==> src/rtl/ecall_service_unit.sv <==
// Sequential ecall service controller: stalls the pipeline while it services
// PRINT_INT (display latch), READ_INT (debounced switch read) and EXIT (halt).
module ecall_service_unit #(
    parameter int          DATA_W          = 32,
    parameter int          SW_W            = 16,
    parameter int          DEBOUNCE_CYCLES = 200000,
    parameter int          HOLD_CYCLES     = 4,
    parameter logic [11:0] EOP_PRINT_INT   = 12'd1,
    parameter logic [11:0] EOP_READ_INT    = 12'd5,
    parameter logic [11:0] EOP_EXIT        = 12'd10
) (
    input  logic              clk,
    input  logic              rst_n,
    input  logic              ecall_valid,
    input  logic [11:0]       ecall_code,
    input  logic [DATA_W-1:0] a0_in,
    input  logic              confirm_btn,
    input  logic [SW_W-1:0]   switch_in,
    output logic              stall,
    output logic              rd_we,
    output logic [DATA_W-1:0] rd_data,
    output logic [DATA_W-1:0] disp_data,
    output logic              disp_valid,
    output logic              eRead,
    output logic              eWrite,
    output logic [11:0]       EcallOp,
    output logic              halted
);

    localparam int DCW = (DEBOUNCE_CYCLES < 1) ? 1 : $clog2(DEBOUNCE_CYCLES + 1);
    localparam int HCW = (HOLD_CYCLES < 1) ? 1 : $clog2(HOLD_CYCLES + 1);
    localparam logic [DCW-1:0] DB_MAX    = DCW'(DEBOUNCE_CYCLES);
    localparam logic [HCW-1:0] HOLD_LAST = HCW'(HOLD_CYCLES - 1);

    typedef enum logic [2:0] {
        S_IDLE,
        S_PRINT,
        S_WAIT_IN,
        S_WRBACK,
        S_DONE,
        S_HALT
    } state_e;

    state_e            state_q, state_d;
    logic [HCW-1:0]    hold_cnt_q, hold_cnt_d;
    logic [DATA_W-1:0] rd_data_q, rd_data_d;
    logic [DATA_W-1:0] disp_data_q, disp_data_d;
    logic              disp_valid_q, disp_valid_d;

    logic              sync1_q, sync2_q;
    logic [DCW-1:0]    db_cnt_q, db_cnt_d;
    logic              db_level_q, db_level_d;
    logic              confirm_pulse;
    logic              recognised;

    // sync1 != sync2 means sync2 changes at this edge, so the stability count restarts with it
    always_comb begin
        db_cnt_d   = db_cnt_q;
        db_level_d = db_level_q;
        if (sync1_q != sync2_q) begin
            db_cnt_d = '0;
        end else if (db_cnt_q != DB_MAX) begin
            db_cnt_d = db_cnt_q + DCW'(1);
        end
        if (db_cnt_q == DB_MAX) begin
            db_level_d = sync2_q;
        end
    end

    assign confirm_pulse = (db_cnt_q == DB_MAX) && sync2_q && !db_level_q;

    assign recognised = (ecall_code == EOP_PRINT_INT) ||
                        (ecall_code == EOP_READ_INT)  ||
                        (ecall_code == EOP_EXIT);

    always_comb begin
        state_d      = state_q;
        hold_cnt_d   = hold_cnt_q;
        rd_data_d    = rd_data_q;
        disp_data_d  = disp_data_q;
        disp_valid_d = disp_valid_q;
        stall        = 1'b0;
        rd_we        = 1'b0;
        eRead        = 1'b0;
        eWrite       = 1'b0;
        EcallOp      = 12'd0;
        halted       = 1'b0;
        case (state_q)
            S_IDLE: begin
                if (ecall_valid && recognised) begin
                    stall = 1'b1;
                    if (ecall_code == EOP_PRINT_INT) begin
                        disp_data_d  = a0_in;
                        disp_valid_d = 1'b1;
                        hold_cnt_d   = '0;
                        state_d      = S_PRINT;
                    end else if (ecall_code == EOP_READ_INT) begin
                        state_d = S_WAIT_IN;
                    end else begin
                        state_d = S_HALT;
                    end
                end
            end
            S_PRINT: begin
                stall      = 1'b1;
                eWrite     = 1'b1;
                EcallOp    = EOP_PRINT_INT;
                // The acceptance cycle counts as the first stalled cycle
                hold_cnt_d = hold_cnt_q + HCW'(1);
                if (hold_cnt_d >= HOLD_LAST) begin
                    state_d = S_DONE;
                end
            end
            S_WAIT_IN: begin
                stall   = 1'b1;
                eRead   = 1'b1;
                EcallOp = EOP_READ_INT;
                if (confirm_pulse) begin
                    rd_data_d = DATA_W'($signed(switch_in));
                    state_d   = S_WRBACK;
                end
            end
            S_WRBACK: begin
                stall   = 1'b1;
                eRead   = 1'b1;
                EcallOp = EOP_READ_INT;
                rd_we   = 1'b1;
                state_d = S_DONE;
            end
            S_DONE: begin
                state_d = S_IDLE;
            end
            S_HALT: begin
                stall   = 1'b1;
                halted  = 1'b1;
                EcallOp = EOP_EXIT;
            end
            default: begin
                state_d = S_IDLE;
            end
        endcase
    end

    always_ff @(posedge clk or negedge rst_n) begin
        if (!rst_n) begin
            state_q      <= S_IDLE;
            hold_cnt_q   <= '0;
            rd_data_q    <= '0;
            disp_data_q  <= '0;
            disp_valid_q <= 1'b0;
            sync1_q      <= 1'b0;
            sync2_q      <= 1'b0;
            db_cnt_q     <= '0;
            db_level_q   <= 1'b0;
        end else begin
            state_q      <= state_d;
            hold_cnt_q   <= hold_cnt_d;
            rd_data_q    <= rd_data_d;
            disp_data_q  <= disp_data_d;
            disp_valid_q <= disp_valid_d;
            sync1_q      <= confirm_btn;
            sync2_q      <= sync1_q;
            db_cnt_q     <= db_cnt_d;
            db_level_q   <= db_level_d;
        end
    end

    assign rd_data    = rd_data_q;
    assign disp_data  = disp_data_q;
    assign disp_valid = disp_valid_q;

endmodule

==> config.mk <==
export PLATFORM = asap7
export DESIGN_NAME = ecall_service_unit
export DESIGN_NICKNAME = d
export VERILOG_FILES = /design/src/rtl/ecall_service_unit.sv
export SDC_FILE = /design/constraint.sdc
export NUM_CORES = 1
export LEC_CHECK = 0
export BUFFER_PORTS_ARGS = -buffer_cell BUFx2_ASAP7_75t_R
export CORE_ASPECT_RATIO = 0.8
export CORE_UTILIZATION = 46
export CORNER = WC
export CTS_BUF_LIST = BUFx8_ASAP7_75t_R
export DETAILED_ROUTE_END_ITERATION = 7
export PLACE_DENSITY = 0.77
export SLEW_MARGIN = 0
export SYNTH_ARGS = -nofsm -noshare
export SYNTH_HDL_FRONTEND = slang
export SYNTH_SLANG_ARGS = --single-unit
==> constraint.sdc <==
# times in ps, capacitances in fF
create_clock -name clk -period 455 [get_ports clk]
set_clock_uncertainty 15 [all_clocks]
set_input_delay 68.25 -clock clk [delete_from_list [all_inputs] [get_ports clk]]
set_output_delay 68.25 -clock clk [all_outputs]
set_load 10 [all_outputs]
After elaboration in Yosys (flattened, before gate mapping)
Cells that the tools add are included.
Word-level totals
  memory bits (writable): 0
  memories: 0
  flip-flop bits (word level): 76
  logic and storage cells: 60
  output and inout port bits: 82
  ROM bits: 0
  bits in latches: 0
  bits of input ports: 64
Cells by class
  add/subtract/negate cells: 2
  multiply operators: 0
  equality and inequality tests: 14
  bitwise logic cells: 1
  shifts and indexed selects: 0
  mux-type cells: 18
  order comparisons: 1
  reduce and logical (&&, ||, !) cells: 15
  divide/modulo/power cells: 0
Operators with widths (number)
  $mux 18: 2
  $mux 3: 7
  $add 18x1->18 const B: 1
  $eq 18x18->1 const B: 1
  $ne 18x18->1 const B: 1
  $pmux 3 s5: 1
  $eq 12x1->1 const B: 1
  $eq 12x3->1 const B: 1
  $eq 12x4->1 const B: 1
  $pmux 4 s3: 1
  $ne 2x2->1 const B: 4
  $eq 3x2->1 const B: 2
  $pmux 3 s2: 1
  $reduce_and 3->1: 2
  $mux 1: 5
  $reduce_and 4->1: 1
  $reduce_bool 2->1: 2
  $reduce_or 4->1: 1
  $add 3x1->3 const B: 1
  $eq 3x1->1 const B: 1
  $eq 3x3->1 const B: 1
  $ge 3x2->1 const B: 1
  $logic_and 1x1->1: 3
  $logic_not 3->1: 1
  7 further kinds: 8

Logic depth before layout (Yosys ltp)
Gate-level depths: netlist of run 1.
  word-level depth: 6
  depth in mapped cells: 7

Worst setup path before layout of run 1
Ideal clock, no wire load.
  path type: reg2reg
  start point: reg db_cnt_q[0]
  end point: reg db_cnt_q[13]
  arrival: 434.9 ps
  path slack: -30.0 ps
  setup time: 35.1 ps
  cell stages (with the launch flop): 8
  data required time: 404.9 ps
  cell sequence: DFFASRHQNx1 BUFx6f OR5x1 BUFx3 OR5x1 OR3x1 NAND2x1 AND3x2
Between the ends
  cells in the longest elaborated chain, start to end: 3
RTL lines
  from (decl): line 51  | logic [DCW-1:0] db_cnt_q, db_cnt_d;
  from (signal assigned): line 163  | db_cnt_q <= db_cnt_d;
  $add 18x1->18: line 63  | db_cnt_d = db_cnt_q + DCW'(1);
  $mux 18: line 62  | end else if (db_cnt_q != DB_MAX) begin
  $mux 18: line 60  | if (sync1_q != sync2_q) begin
Parallel ways exist; a longest one is shown, timed or not. The select of a mux whose other input is x is not followed.
A chain may end at the register's enable or synchronous reset.

Worst setup path in the final report of run 1
  start point: reg db_cnt_q[10]
  end point: reg state_q[0]
Between the ends
  cells in the longest elaborated chain, start to end: 5
RTL lines
  $eq 18x18->1: line 70  | assign confirm_pulse = (db_cnt_q == DB_MAX) && sync2_q && !db_level_q;
  $logic_and 1x1->1 (2 in a row): line 70
  $ne 2x2->1 (no line)
  $reduce_and 4->1 (no line)
  to (signal assigned): line 156  | state_q <= state_d;
  to (decl): line 44  | state_e state_q, state_d;
No other way between the ends.

==> metrics.txt, run 1 <==
status=finished with violations; failing checks=hold timing; wire length per cell=1.62 µm; Gate power share=31.2%; sw power=121 µW; first-pass GRT wire length=1.82 mm; Vias/cell=6.07; Buf/Inv on CP=2; Worst Setup End Kind=register; share of cells above drive strength 1=40.5%; vias in the first global route=4,090; Nets=691; CTS tree=built; crit path max fanout=10; Power, Total=347 µW; M2 Resource Use GR=17.8%; mapped cell area=55.3 µm²; Die Wd=14.3 µm; YS warnings=1; delay-heaviest family, CP=simple AND/OR/NAND/NOR gates; HPWL after detailed placement=915 µm; Hold Path Class=in -> async; Syn Area/Cell=0.139 µm²; cell count along the critical path=7; final worst path period need=447 ps; later-pin clock latency in the skew report=75 ps; Pre-antenna DRT Iters=2; CP Launch Type=register; period utilization=98.3%; post-synthesis sequential area ratio=52.1%; max incr delay on CP=108 ps; Reg-to-Reg End=state_q[0]; M4 Use GR=3.00%; Max clock buf depth=2; # IOs=146; fin. max-slew vios=0; CORE AREA=119 µm²; drc violations=0; switch share=34.9%; gpl congestion=0.580; CTS clk-pin slew, worst paths=23 ps; clock sinks=76; Crit path arrival time=477 ps; Mapped Cells=397; max frequency=2230 MHz; final core occ=62.1%; Req. time, crit path=485 ps; Worst Setup SP=db_cnt_q[10]; Synth top area share=52.1%; sequential share of power=35.9%; Synth cell types=30; Worst Tran Pin Value=191 ps; Worst Hold Slack=-3.56 ps; Clock power frac=32.9%; Layout area overhead=33.4%; Die Span Y=11.8 µm; CTS root buffer=BUFx8; routed wire length=1.14 mm; Initial Util=46.6%; setup TNS=0 ps; largest net degree at the start of global routing=37; Yosys reg bits=76; setup violators final=0; grt total ovfl=0; Total GRT Usage=8.25%; internal power=225 µW; slew margin rel.=40.2%; max_cap viols=0; slowest CP cell=DFFASRHQNx1; Clock H-tree levels=3; Reg2Reg Depth=7; Leak=0.867 µW; crit path to=state_q[0]; commonest cells after routing, fill and taps aside=163 x BUFx2, 76 x DFFASRHQNx1, 76 x TIEHIx1, 65 x INVx1, 56 x NAND2x1; Global Route M3 Usage=16.5%; RSZ-0062 raised after global routing=no; most common cell after layout, fill and taps aside=BUFx2; cells along the critical path=BUFx3 > NOR2x1 > AND5x1 > AND5x2 > BUFx6f > OA221x2 > OA21x2; top cells by area, synth=DFFASRHQNx1 52%, NAND2x1 9.0%, OA21x2 7.2%; 1st-iter DRT viols=73; r2r setup slk=8 ps; VDD IR max=0.00275 V; Yosys top cell by area=DFFASRHQNx1; port bufs=137; Vias=4,271; P per Cell Area=4700 mW/mm²; Num CTS Buffers=9; busiest grt layer=M2; num rows=36; Die ar.=168 µm²; dpl cells=680; Routed Antenna Nets=0; critical path class=reg -> reg; RR Startpoint=db_cnt_q[10]; Hold Fails Final Rpt=3; # diodes=0; Post-Layout Cell Count=704
==> registers in the layout (all words and copies together) (netlist names) <==
| register | flops |
|---|---|
| db_cnt_q | 18 |
| db_level_q | 1 |
| disp_data | 32 |
| disp_valid | 1 |
| hold_cnt_q | 3 |
| rd_data | 16 |
| state_q | 3 |
| sync1_q | 1 |
| sync2_q | 1 |
==> cell families after synthesis <==
group | Yosys count | share of synthesized area, %
DFF | 76 | 52.1
xor gates and xnor gates | 3 | 0.897
other | 2 | 0.158
AOI/OAI and AO/OA | 68 | 12.3
buffers and inverters | 107 | 10.9
and+or+nand+nor | 141 | 23.6
==> Yosys cell counts <==
master and instances:
AND5x2 1, NOR2x1 5, XOR2x2 1, OR4x1 5, OA21x2 39, TIELOx1 1
AOI21x1 1, OR5x1 6, INVx1 66, AND4x1 3, BUFx2 35, AO21x1 23
OR2x2 9, AND2x2 4, BUFx6f 1, OA221x2 1, AND3x1 36, AND5x1 4
OR3x1 9, NAND2x1 57, TIEHIx1 1, XNOR2x1 1, AO22x1 1, AND2x4 1
BUFx3 5, XNOR2x2 1, OAI21x1 2, OA211x2 1, AND3x2 1, DFFASRHQNx1 76
==> repair_timing <==
action,4_1_cts,5_1_grt
setup endpoints to repair,23,8
pin swaps,1,0
hold buffers,1,0
setup buffers,2,5
hold endpoints to repair,1,0
resized for setup,5,10
==> layout make-up <==
class	count	area, µm²
Clock buffer	10	1.75
Clock inverter	6	0.379
Fill cell	602	44.9
Inverter	66	2.93
Multi-Input combinational cell	212	20.4
Sequential cell	76	28.8
Tap cell	72	2.10
Tie cell	84	3.67
Timing Repair Buffer	178	13.7
==> worst reg2reg max path, delay by kind of cell (launching register included) <==
| family | cells | stage delay [ps] |
|---|---|---|
| AOI/OAI and AO/OA | 2 | 68 |
| DFF | 1 | 108 |
| buffers and inverters | 2 | 78 |
| and+or+nand+nor | 3 | 148 |
==> power groups by stage <==
stage / clock [µW] / sequential (µW) / combinational [µW]
finish: 114 / 124 / 108
global route: 121 / 125 / 112
CTS: 116 / 124 / 102
detailed placement: 0 / 127 / 99.2
global placement: 0 / 127 / 97.8
floorplan: 0 / 129 / 72.6
==> per-stage QoR <==
stage          worst slack [ps]  cell area [µm²]
6_report                   7.56             73.7
5_1_grt                   0.163             73.7
4_1_cts                   -9.13             73.1
3_5_place_dp              -14.1             70.6
3_3_place_gp              -4.71             70.6
2_1_floorplan             -29.6             59.1
==> worst min-delay path by stage <==
stage | startpoint | endpoint | slack (ps) | depth (start not counted)
detailed placement | confirm_btn | sync1_q | 61 | 1
global placement | confirm_btn | sync1_q | 60 | 1
global route | confirm_btn | sync1_q | 0.1 | 2
floorplan | rst_n | db_cnt_q[0] | 25 | 0
CTS | rst_n | disp_data[22] | 3 | 1
finish | rst_n | disp_data[22] | -4 | 1
==> layer usage <==
metal / routed length [µm] / up-vias / part of all wire (%)
M1: - / 1627 / -
M7: 0 / - / 0
M4: 118 / 102 / 10
M6: 0 / 0 / 0
M2: 408 / 2223 / 36
M5: 81 / 0 / 7.1
M3: 528 / 319 / 46
Power figures use the tool's default switching activity.
==> run 2: changes to the inputs <==
==> constraint.sdc (replaced) <==
# times in ps, capacitances in fF
create_clock -name clk -period 455 [get_ports clk]
set_clock_uncertainty 15 [all_clocks]
set_input_delay 91 -clock clk [delete_from_list [all_inputs] [get_ports clk]]
set_output_delay 91 -clock clk [all_outputs]
set_load 10 [all_outputs]
==> run 2 against run 1 <==
Net effect: the run now ends clean; non-clock buffer count is 3 higher; combinational power is 5% higher; die area stayed put.
==> metrics.txt, run 2 (synthesized netlist as in run 1, its figures left out) <==
Max clock buf depth=2 (unchanged); Vias=4,273 (+0.047%); crit path max fanout=2 (-8); Nets=694 (+0.43%); routed wire length=1.15 mm (+0.79%); commonest cells after routing, fill and taps aside=158 x BUFx2, 76 x DFFASRHQNx1, 76 x TIEHIx1, 64 x INVx1, 56 x NAND2x1; critical path class=in -> out; CP Launch Type=input port; Reg2Reg Depth=5 (-2); vias in the first global route=4,030 (-1.5%); Routed Antenna Nets=0 (unchanged); Die Span Y=11.8 µm (unchanged); status=complete, no violations; Worst Setup SP=ecall_code[6]; cells along the critical path=BUFx12f > OR4x1 > NOR2x1 > AND3x1 > OA21x2 > AO21x1 > BUFx6f; Crit path arrival time=348 ps (-130 ps); uppermost layer routed=M5; Req. time, crit path=349 ps (-136 ps); num rows=36 (unchanged); period utilization=99.7% (+1.4 points); largest net degree at the start of global routing=53 (+43%); CTS clk-pin slew, worst paths=24 ps (about the same); Pre-antenna DRT Iters=3 (+1); Worst Setup End Kind=primary output; later-pin clock latency in the skew report=76 ps (+2 ps); gpl congestion=0.569 (-1.8%); setup violators final=0 (unchanged); Fillers=624 (+3.7%); VDD IR max=0.00237 V (-14%); dpl ws=-30.9 ps (-16.8 ps); final non-filler cell area=74.6 µm² (+1.2%); Die Wd=14.3 µm (unchanged); slew margin rel.=50.5% (+10 points); slowest CP cell=OR4x1; M3 wire len=527 µm (-0.19%); Clock H-tree levels=3 (unchanged); P per Cell Area=4740 mW/mm² (+0.78%); Hold Fails Final Rpt=0 (-3); setup TNS=0 ps (unchanged); CTS tree=built; grt total ovfl=0 (unchanged); clock sinks=76 (unchanged); M2 wire length=435 µm (+6.6%); Die ar.=168 µm² (unchanged); port bufs=137 (unchanged); RR Startpoint=db_cnt_q[13]; placed cell areas=70.5 µm² (about the same); Reg-to-Reg End=db_cnt_q[17]; Initial Util=46.6% (unchanged); # IOs=146 (unchanged); HPWL after detailed placement=871 µm (-4.8%); final setup margin=1.23 ps (-6.33 ps); crit path to=stall; CTS root buffer=BUFx8; Num CTS Buffers=9 (unchanged); CORE AREA=119 µm² (unchanged); Power, Total=353 µW (+2.0%); Worst Tran Pin Value=158 ps (-32.8 ps); 1st-iter DRT viols=138 (+89%); Layout area overhead=35.0%; r2r setup slk=11 ps (+3 ps); drc violations=0 (unchanged); wire length per cell=1.62 µm (+0.36%); first-pass GRT wire length=1.84 mm (+0.82%); final core occ=62.9% (+0.73 points); RSZ-0062 raised after global routing=yes; max_cap viols=0 (unchanged); # diodes=0 (unchanged); WL M4=93 µm (-21%); most common cell after layout, fill and taps aside=BUFx2; max incr delay on CP=65 ps (-43 ps); Hold Path Class=in -> async; Total GRT Usage=8.38% (+0.13 points); max frequency=2200 MHz (-1.4%); Leak=0.891 µW (+2.7%); fin. max-slew vios=0 (unchanged); Largest register FFs=32 (unchanged); final worst path period need=454 ps (+6.33 ps); share of cells above drive strength 1=40.9% (+0.44 points); Vias/cell=6.04 (-0.38%)
-- run 2: cell count changes in the layout (fill, tap and decap cells not counted), moves of 4 or more --
cell / delta
BUFx6f: +4
BUFx2: -5
BUFx3: +6
BUFx4f: -4
-- run 2: worst min path at each step --
stage / from / to / slack [ps] / cells after the start
floorplan: rst_n / db_cnt_q[0] / 48 / 0
global placement: sync1_q / sync2_q / 64 / 1
detailed placement: sync1_q / sync2_q / 67 / 1
CTS: rst_n / disp_data[12] / 7 / 1
global route: rst_n / disp_data[12] / 8 / 1
finish: rst_n / disp_data[6] / 7 / 1
-- run 2: worst max-delay path: cells and delay by family --
| kind | cells | cell delay (ps) |
|---|---|---|
| buffers and inverters | 2 | 56 |
| and+or+nand+nor | 3 | 135 |
| AOI/OAI and AO/OA | 2 | 63 |
-- run 2: repair_timing --
action                                 4_1_cts  5_1_grt
hold buffers                                 1        0
pin swaps                                    7        9
setup buffers                                5        4
resized for setup                           33        8
endpoints found under the hold margin        1        0
setup endpoints to repair                   26       19
cloned                                       0        0
-- run 2: layout make-up --
type                            count  area, µm²  share of cell area (%)
Clock buffer                       10       1.75                    2.35
Clock inverter                      6      0.379                   0.508
Inverter                           66       2.95                    3.95
Multi-Input combinational cell    212       20.5                    27.5
Sequential cell                    76       28.8                    38.6
Tap cell                           72       2.10                    2.82
Tie cell                           84       3.67                    4.93
Timing Repair Buffer              181       14.4                    19.3
-- run 2: per-stage QoR --
step,hold WS (ps),std cells
floorplan,47.8,479
CTS,7.46,703
global placement,64.0,681
finish,6.50,707
detailed placement,67.3,681
global route,7.63,707
-- run 2: routing by layer --
layer,GRT usage (%),vias up
M1,-,1633
M2,18.9,2245
M3,15.8,298
M4,2.42,97
M5,4.43,0
M6,0,0
M7,0,-
-- run 2: power breakdown --
part | leakage, µW | switching [µW] | internal (µW)
Sequential | 0.184 | 4.26 | 120
Clock | 0.0380 | 54.2 | 61.4
Combinational | 0.669 | 65.0 | 47.8
==> run 3: changes to the inputs <==
--- a/config.mk
+++ b/config.mk
@@ -11,7 +11,8 @@
 export CORNER = WC
 export CTS_BUF_LIST = BUFx8_ASAP7_75t_R
 export DETAILED_ROUTE_END_ITERATION = 7
-export PLACE_DENSITY = 0.77
+export PLACE_DENSITY = 0.74
+export SKIP_CTS_REPAIR_TIMING = 1
 export SLEW_MARGIN = 0
 export SYNTH_ARGS = -nofsm -noshare
 export SYNTH_HDL_FRONTEND = slang
==> constraint.sdc (replaced) <==
# times in ps, capacitances in fF
create_clock -name clk -period 510 [get_ports clk]
set_clock_uncertainty 15 [all_clocks]
set_input_delay 102 -clock clk [delete_from_list [all_inputs] [get_ports clk]]
set_output_delay 102 -clock clk [all_outputs]
set_load 10 [all_outputs]
==> run 3 against run 2 <==
Net effect: die area unchanged; core utilization down 2.2 points; hold slack better by 4.3 ps; global-route usage down 0.30 points; critical path type is now reg -> out; sequential share of layout area up 1.4 points; register-to-register slack better by 27 ps; critical path depth down 3; highest routed layer unchanged; final area down 3.5%; cell count down 3.7%.
==> metrics.txt, run 3 (synthesized netlist as in run 1, its figures left out) <==
clock sinks=76 (unchanged); CTS root buffer=BUFx8; final non-filler cell area=72.0 µm² (-3.5%); Clock H-tree levels=3 (unchanged); RSZ-0062 raised after global routing=yes; Hold Path Class=in -> reg; CTS clk-pin slew, worst paths=23 ps (about the same); Total GRT Usage=8.08% (-0.30 points); CORE AREA=119 µm² (unchanged); Leak=0.821 µW (-7.9%); WHS Endpoint=sync1_q; Post-Layout Cell Count=681 (-3.7%); Layout area overhead=30.3%; Pre-antenna DRT Iters=2 (-1); share of cells above drive strength 1=37.9% (-3.0 points); slowest CP cell=DFFASRHQNx1; grt total ovfl=0 (unchanged); max incr delay on CP=98 ps (+33 ps); wire length per cell=1.62 µm (-0.35%); CP Launch Type=register; commonest cells after routing, fill and taps aside=149 x BUFx2, 76 x DFFASRHQNx1, 76 x TIEHIx1, 66 x INVx1, 56 x NAND2x1; largest net degree at the start of global routing=42 (-21%); Reg2Reg Depth=5 (unchanged); Power, Total=317 µW (-10%); VDD IR max=0.00213 V (-10%); max_cap viols=0 (unchanged); area of the multi-input gates=20.4 µm² (-0.57%); Num CTS Buffers=9 (unchanged); crit path max fanout=5 (+3); final core occ=60.7% (-2.2 points); status=complete, no violations; Req. time, crit path=393 ps (+44 ps); Die ar.=168 µm² (unchanged); num rows=36 (unchanged); setup violators final=0 (unchanged); 1st-iter DRT viols=89 (-36%); origin of the worst min-delay path=confirm_btn; # diodes=0 (unchanged); Worst Hold Slack=10.8 ps (+4.28 ps); Worst Tran Pin Value=214 ps (+55.3 ps); Nets=668 (-3.7%); placed cell areas=69.3 µm² (-1.7%); fin. max-slew vios=0 (unchanged); # IOs=146 (unchanged); r2r setup slk=37 ps (+27 ps); Reg-to-Reg End=db_cnt_q[13]; period utilization=97.7%; Routed Antenna Nets=0 (unchanged); Worst Setup End Kind=primary output; critical path class=reg -> out; P per Cell Area=4400 mW/mm² (-7.1%); Crit path arrival time=381 ps (+34 ps); CTS tree=built; later-pin clock latency in the skew report=76 ps (about the same); port bufs=137 (unchanged); gpl congestion=0.560 (-1.7%); Largest register FFs=32 (unchanged); dpl cells=665 (-2.3%); most common cell after layout, fill and taps aside=BUFx2; Max clock buf depth=2 (unchanged); vias in the first global route=3,975 (-1.4%); Hold Fails Final Rpt=0 (unchanged); M3 wire len=483 µm (-8.3%); Critical Path Most Common Cell=BUFx2; routed wire length=1.10 mm (-4.0%); first-pass GRT wire length=1.78 mm (-3.0%); Vias/cell=6.15 (+1.8%); uppermost layer routed=M5; drc violations=0 (unchanged); Vias=4,188 (-2.0%); sequential standard cell area=28.8 µm² (unchanged); HPWL after detailed placement=857 µm (-1.6%); max frequency=2010 MHz; M2 wire length=415 µm (-4.6%); cells along the critical path=BUFx2 > INVx1 > AND3x1 > BUFx2; Fillers=646 (+3.5%); slew margin rel.=33.2% (-17 points); WL M4=117 µm (+26%); Initial Util=46.6% (unchanged); Die Wd=14.3 µm (unchanged); final worst path period need=498 ps; worst hold stages=1; RR Startpoint=db_cnt_q[1]; Die Span Y=11.8 µm (unchanged)
==> run 3: changes by cell type in the layout (fill, tap and decap cells not counted), moves of 2 or more <==
cell    change
BUFx2       -9
INVx2       -5
BUFx6f      -7
BUFx3       -9
INVx4       -2
INVx1       +2
BUFx8       +3
==> run 3: metrics by stage <==
stage / setup WS (ps) / TNS, ps
2_1_floorplan: 25.0 / 0
3_3_place_gp: 8.75 / 0
3_5_place_dp: 4.03 / 0
4_1_cts: -14.6 / -14.6
5_1_grt: 0.0373 / 0
6_report: 11.7 / 0
==> run 3: report_power, final <==
group          leakage, µW  switching, µW  internal (µW)
combinational        0.591           54.7           32.8
sequential           0.184           4.37            107
clock               0.0464           47.7           69.4
total                0.821            107            209
==> run 3: how the worst max path moves through the flow <==
| stage | start | to | slack (ps) | cells past startpoint |
|---|---|---|---|---|
| after detailed placement | ecall_code[5] | stall | 4 | 7 |
| after CTS | state_q[2] | eWrite | -15 | 5 |
| after global placement | ecall_code[5] | stall | 9 | 7 |
| final | state_q[0] | halted | 12 | 4 |
| after global routing | state_q[0] | EcallOp[3] | 0.04 | 4 |
| after floorplan | db_cnt_q[0] | db_cnt_q[13] | 25 | 7 |
==> run 3: layout make-up <==
class / count / area share, %
tie: 84 / 5.10
tap: 72 / 2.92
sequential: 76 / 40.0
clock buffer: 13 / 3.16
multi-input combinational: 212 / 28.3
clock inverter: 3 / 0.324
inverter: 66 / 4.03
timing repair buffer: 155 / 16.1
==> run 3: critical path, delay by kind of cell, from the launching register on <==
kind                   cells  cell delay [ps]
buffers and inverters      3              147
DFF                        1               98
and+or+nand+nor            1               59
==> run 3: metal layers <==
metal	global-route usage, %	up-vias
M7	0	-
M6	0	0
M5	3.78	0
M4	3.41	103
M3	14.9	306
M2	18.1	2197
M1	-	1582
